### src/rtl/service_4.sv
// Alarm-clock mission service: arm, ring on time match, then the user
// copies NUM_MISSIONS random LED patterns onto the switches to finish.
module service_4 #(
  parameter int          NUM_MISSIONS = 3,
  parameter logic [9:0]  LFSR_SEED    = 10'b1011001110
) (
  input  logic        clk,
  input  logic        resetn,
  input  logic        SPDT4,
  input  logic [9:0]  SPDTs,
  input  logic        push_m,
  input  logic [15:0] current,
  input  logic [15:0] alarm,
  output logic [2:0]  alarm_state,
  output logic [15:0] count_state,
  output logic [9:0]  SPDT_LED,
  output logic        finish4
);

  typedef enum logic [2:0] {
    S0 = 3'b000,
    S1 = 3'b001,
    S2 = 3'b010,
    S3 = 3'b100
  } state_t;

  state_t      state, state_n;
  logic [15:0] count, count_n;
  logic [9:0]  led, led_n;
  logic        fin, fin_n;
  logic [9:0]  lfsr;
  logic        push_q;

  logic        press;
  logic [9:0]  rot;
  logic [9:0]  load;

  assign press = push_m & ~push_q;
  assign rot   = {lfsr[8:0], lfsr[9]};

  // New pattern must always differ from what is currently shown.
  always_comb begin
    load = lfsr;
    if (lfsr == led) begin
      load = rot;
      if (rot == led)
        load = 10'h155;
    end
  end

  always_comb begin
    state_n = state;
    count_n = count;
    led_n   = led;
    fin_n   = fin;
    if (!SPDT4) begin
      state_n = S0;
      count_n = '0;
      led_n   = '0;
      fin_n   = 1'b0;
    end else begin
      unique case (state)
        S0: begin
          led_n = '0;
          if (!fin) begin
            state_n = S1;
            count_n = '0;
          end
        end
        S1: begin
          led_n = '0;
          if (current == alarm) begin
            state_n = S2;
            led_n   = 10'h3FF;
          end
        end
        S2: begin
          led_n = 10'h3FF;
          if (press) begin
            state_n = S3;
            led_n   = load;
          end
        end
        S3: begin
          if (SPDTs == led) begin
            count_n = count + 16'd1;
            if (count_n == 16'(NUM_MISSIONS)) begin
              state_n = S0;
              fin_n   = 1'b1;
              led_n   = '0;
            end else begin
              led_n = load;
            end
          end
        end
        default: state_n = S0;
      endcase
    end
  end

  always_ff @(posedge clk) begin
    if (!resetn) begin
      state  <= S0;
      count  <= '0;
      led    <= '0;
      fin    <= 1'b0;
      lfsr   <= LFSR_SEED;
      push_q <= 1'b0;
    end else begin
      state  <= state_n;
      count  <= count_n;
      led    <= led_n;
      fin    <= fin_n;
      lfsr   <= {lfsr[8:0], lfsr[9] ^ lfsr[6]};
      push_q <= push_m;
    end
  end

  assign alarm_state = state;
  assign count_state = count;
  assign SPDT_LED    = led;
  assign finish4     = fin;

endmodule

### config.mk
export PLATFORM = ihp-sg13g2
export DESIGN_NAME = service_4
export DESIGN_NICKNAME = d
export VERILOG_FILES = /design/src/rtl/service_4.sv
export SDC_FILE = /design/constraint.sdc
export NUM_CORES = 1
export LEC_CHECK = 0
export ABC_AREA = 0
export BUFFER_PORTS_ARGS = -buffer_cell sg13g2_buf_4
export CAP_MARGIN = 20
export CORE_MARGIN = 17
export CORE_UTILIZATION = 34
export CTS_CLUSTER_DIAMETER = 80
export DETAILED_ROUTE_END_ITERATION = 7
export HOLD_SLACK_MARGIN = 0.15
export PLACE_DENSITY_LB_ADDON = 0.25
export SYNTH_ARGS = -nofsm -noshare
export SYNTH_HDL_FRONTEND = slang
export SYNTH_SLANG_ARGS = --single-unit
### constraint.sdc
create_clock -name clk -period 4.3 [get_ports clk]
set_clock_uncertainty 0.05 [all_clocks]
set_input_delay 0.645 -clock clk [delete_from_list [all_inputs] [get_ports clk]]
set_output_delay 0.645 -clock clk [all_outputs]
set_load 0.005 [all_outputs]
## After elaboration in Yosys (flattened, before gate mapping)

Index checks and enable logic that the tools add are counted.

- $add $sub $neg: 1
- Equality and inequality tests: 13
- Multiplexer cells: 16
- Bitwise logic cells: 3
- Reduce and logical (&&, ||, !) cells: 8

Operators by type and width:

| cell | count |
|---|---|
| 10-bit two-way mux | 6 |
| 10-bit one-hot mux with 4 select lines | 1 |
| 16-bit two-way mux | 2 |
| 16-bit one-hot mux with 2 select lines | 1 |
| 10-bit == test | 3 |
| 16-bit by 1-bit adder with 16-bit output (second input constant) | 1 |
| 16-bit == test | 1 |
| 16-bit by 2-bit == test with 1-bit output (second input constant) | 1 |
| 3-bit two-way mux | 5 |
| 3-bit one-hot mux with 4 select lines | 1 |
| 2-bit != test (second input constant) | 5 |
| 3-bit AND reduction | 2 |
| 5-bit AND reduction | 1 |
| 2-bit AND reduction | 2 |
| 4-bit nonzero test | 1 |
| 3-bit by 1-bit == test with 1-bit output (second input constant) | 1 |
| 3-bit by 2-bit == test with 1-bit output (second input constant) | 1 |
| 3-bit == test (second input constant) | 1 |
| 3-bit logical NOT | 1 |
| 2-bit nonzero test | 1 |
| 1-bit AND | 1 |
| 1-bit inverter | 1 |
| 1-bit XOR | 1 |

- Register bits after elaboration: 41
- Input port bits: 46
- Output and inout port bits: 30
- Word-level logic and storage cells: 47

## Logic depth before layout (Yosys ltp)

- Depth after elaboration: 6
- Mapped depth: 8
- Mapped depth without buffers: 6

## Least setup slack after synthesis

Ideal clock, no wire load.

- Path kind: input-to-reg
- From: input port SPDTs[6]
- To: register count[10], in the netlist count_state[10]
- Arrival time: 1.597 ns
- Path slack: 2.514 ns
- Cell stages on the path: 6
- Cells stage by stage: xnor2_1 > nand4_1 > nor4_2 > buf_8 > a21oi_2 > a221oi_1

- Word-level cells in the longest chain between the ends: 3

RTL lines:

| what | line | text |
|---|---|---|
| start: declaration | 10 | `input logic [9:0] SPDTs,` |
| 10-bit == test | 85 | `if (SPDTs == led) begin` |
| 2-bit != test (no line) | n/a |  |
| 3-bit AND reduction (no line) | n/a |  |
| end signal: assignment | 111 | `count <= count_n;` |
| end: declaration | 28 | `logic [15:0] count, count_n;` |

No other way between the ends.
A chain may end at the register's enable or synchronous reset.

## Final worst setup path

- From: input port SPDTs[0]
- To: register led[9], in the netlist SPDT_LED[9]

- Word-level cells in the longest chain between the ends: 3

RTL lines:

| what | line | text |
|---|---|---|
| 10-bit == test | 85 |  |
| 2-bit != test (no line) | n/a |  |
| 2-bit AND reduction (no line) | n/a |  |
| end signal: assignment | 112 | `led <= led_n;` |
| end: declaration | 29 | `logic [9:0] led, led_n;` |

No other way between the ends.

==> results by group <==
STA
  • Worst setup margin: roughly 2.4 ns
  • Final Critical Period: about 1.9 ns
  • Actual slew at the worst max-slew pin: between 0.3 and 0.4 ns
  • Slew headroom: 84.4%
  • Fin crit share: 44.0%
  • Setup violators final: 0
  • Hold Fails Final Rpt: 0
  • Unrepaired setup endpoints after global routing: false
  • Fin. max-slew vios: 0
  • Max-fanout violation count: 0
  • F_max: roughly 530 MHz
  • Setup TNS: 0 ns

Floorplan
  • Site Rows: 30
  • Die Y-Extent: ~150 um
  • Well Taps: 0
  • Core area: approximately 13000 sq um
  • I/O Pins: 76
  • Chip width: between 150 and 200 um
  • Starting Density: between 30% and 40%
  • Die area: ~23000 sq um

Critical path
  • Startpoint types: input pin
  • Crit Path Class: input pin to register
  • Critical Path End Type: register
  • Crit-path max FO: 8
  • Crit path DAT: 1.95 ns
  • Worst Path Required: 4.36 ns

Placement
  • Final HPWL DP: slightly above 8000 um
  • Worst slack, placed: around 2.1 ns
  • Area after DPL: about 6100 sq um
  • GPL Wtd Cong: roughly 0.61
  • PortBufs: between 70 and 80

Global route
  • Largest net degree at the start of global routing: 9
  • Total track usage: slightly above 6%
  • First-pass GRT wire length: 16300 um
  • GRT overflow: 0
  • Vias in the first global route: approximately 2.5k
  • Initial antenna violation count: 0

Clock network
  • Setup Fix Bufs, Post-CTS: 0
  • Later-pin clock latency in the skew report: ~0.23 ns
  • Sink Count: just over 40
  • CTS hold repair buffers: 0
  • Post-CTS sizing: 0
  • Worst-path clk slew: roughly 0.040 ns
  • CTS Root Cell: buf_4
  • Max clock buf depth: 2
  • CTS tree: done
  • CTS H-tree lvls: 3
  • Cts bufs inserted: 9

Synthesis
  • Synth Cell Area: roughly 4700 sq um
  • Sequential-to-total area share from yosys stat: between 40% and 50%
  • Avg Inst Size Synth: 16.3 sq um
  • Gate Count Post-Synth: between 200 and 300
  • Seq cells post-synth: between 40 and 50
  • Yosys cell types: 36
  • Yosys warns: 1

Drt
  • Via density: approximately 5.6
  • DRT iter0 DRCs: 153
  • WL Metal2: around 5200 um
  • Routed via count: 2362
  • TritonRoute pass-1 iters: 4
  • DRC Markers: 0
  • Wire length on Metal4: 182 um
  • Final wirelength: ~10000 um
  • Final ANT Viol Nets: 0
  • Metal3 routed WL: approximately 4900 um
  • WL/cell: about 24 um
  • Top sig layer: Metal5

Power
  • Pwr Density: around 120 nW/um^2
  • Sw Share: between 10% and 20%
  • Comb pwr share: 8.1%
  • Final Power: about 760 uW
  • Total internal power: approximately 640 uW
  • Sw Pwr: 122 uW
  • Max rail drop VDD: 1.86 mV
  • Sequential share of power: roughly 69%
  • Leak pwr: around 0.47 uW
  • Clk pwr share: 22.8%

Layout
  • Most frequent cells in the layout: 84 x buf_4, 41 x dfrbpq_1, 41 x tiehi
  • Area grow syn2layout: 32.4%
  • Layout Nets: between 400 and 500
  • Ant. Diodes: 0
  • Post-route cell area: 6220 sq um
  • Share of cells above drive strength 1: 22.3%
  • Commonest non-fill, non-tap cell in the layout: buf_4

Run
  • Maxcap violations: 0

Outcome
  • Outcome: completed

Min path
  • Hold Path Class: register to register
-- sequential cells by signal (all words and copies together) (netlist names) --
signal and flops:
SPDT_LED 10, alarm_state 3, count_state 16, finish4 1
lfsr 10, push_q 1
-- final timing paths --
check / to / cells after the start / startpoint / slack (ns)
min reg2reg: lfsr[4] / 1 / lfsr[3] / 0.30
max reg2reg: SPDT_LED[9] / 7 / count_state[2] / 2.52
max: SPDT_LED[9] / 8 / SPDTs[0] / 2.41
min: lfsr[4] / 1 / lfsr[3] / 0.30
-- per-layer routing --
metal	vias to the layer above	GRT usage (%)
Metal1	1282	-
Metal2	1041	14.8
Metal3	37	10.4
Metal4	2	0
Metal5	-	0
-- synthesized netlist by cell type --
cell type	count	area, sq um
o21ai_1	12	109
buf_8	1	23.6
xor2_1	34	494
nor3_1	13	118
nor4_2	1	21.8
and4_2	1	16.3
or2_2	2	21.8
a21oi_2	2	29.0
or4_2	1	16.3
a21oi_1	15	136
dfrbpq_1	41	2010
nand3_1	7	63.5
nor4_1	10	109
and4_1	3	43.5
tiehi	1	7.26
nand2b_1	16	145
nand2_2	1	10.9
or4_1	4	58.1
and3_1	1	12.7
and2_1	12	109
nor2b_1	8	72.6
xnor2_1	14	203
or2_1	1	9.07
buf_4	3	43.5
nand2b_2	1	14.5
a22oi_1	4	43.4
inv_1	17	92.5
a21o_1	2	25.4
nand4_1	9	98.0
nand2_1	12	87.1
nand3b_1	2	25.4
a221oi_1	17	247
or3_1	4	50.8
buf_1	4	29.0
nor2_1	12	87.1
nor3_2	1	16.3
-- power groups by stage --
stage	registers, uW	logic, uW	clock network [uW]
3_5_place_dp	531	61.1	0
3_3_place_gp	531	60.0	0
2_1_floorplan	528	31.3	0
5_1_grt	524	67.5	198
4_1_cts	524	61.5	180
6_report	524	61.6	173
-- layout make-up --
type                       count  area, sq um
fill                         806         7060
tie                           41          298
timing repair buffer          85         1160
clock buffer                   9          131
inverter                      17         92.5
sequential                    41         2010
multi-input combinational    222         2490
clock inverter                 7         38.1
-- per-stage QoR --
| stage | utilization (%) | hold slack [ns] | cells |
|---|---|---|---|
| final | 46.8 | 0.298 | 422 |
| after global routing | 46.8 | 0.315 | 422 |
| after CTS | 46.8 | 0.298 | 422 |
| after detailed placement | 45.6 | 0.285 | 406 |
| after global placement | 45.6 | 0.280 | 406 |
| after floorplan | - | 0.249 | 329 |
-- critical path, stage by stage --
cell      delay [ns]
buf_4           0.06
xnor2_1         0.09
nand4_1         0.27
nor3_2          0.22
nand3b_1        0.18
a22oi_1         0.17
buf_1           0.21
nor3_1          0.09
-- cells by family (layout without fill, tap and decap cells) --
group,Yosys count,after routing,synth area share [%]
and+or+nand+nor,122,122,25.7
AOI/OAI and AO/OA,52,52,12.6
xor gates and xnor gates,48,48,14.8
DFF,41,41,42.8
buffers and inverters,25,118,4.02
other,1,41,0.155
Note: power is estimated with default switching activity, not from simulation.
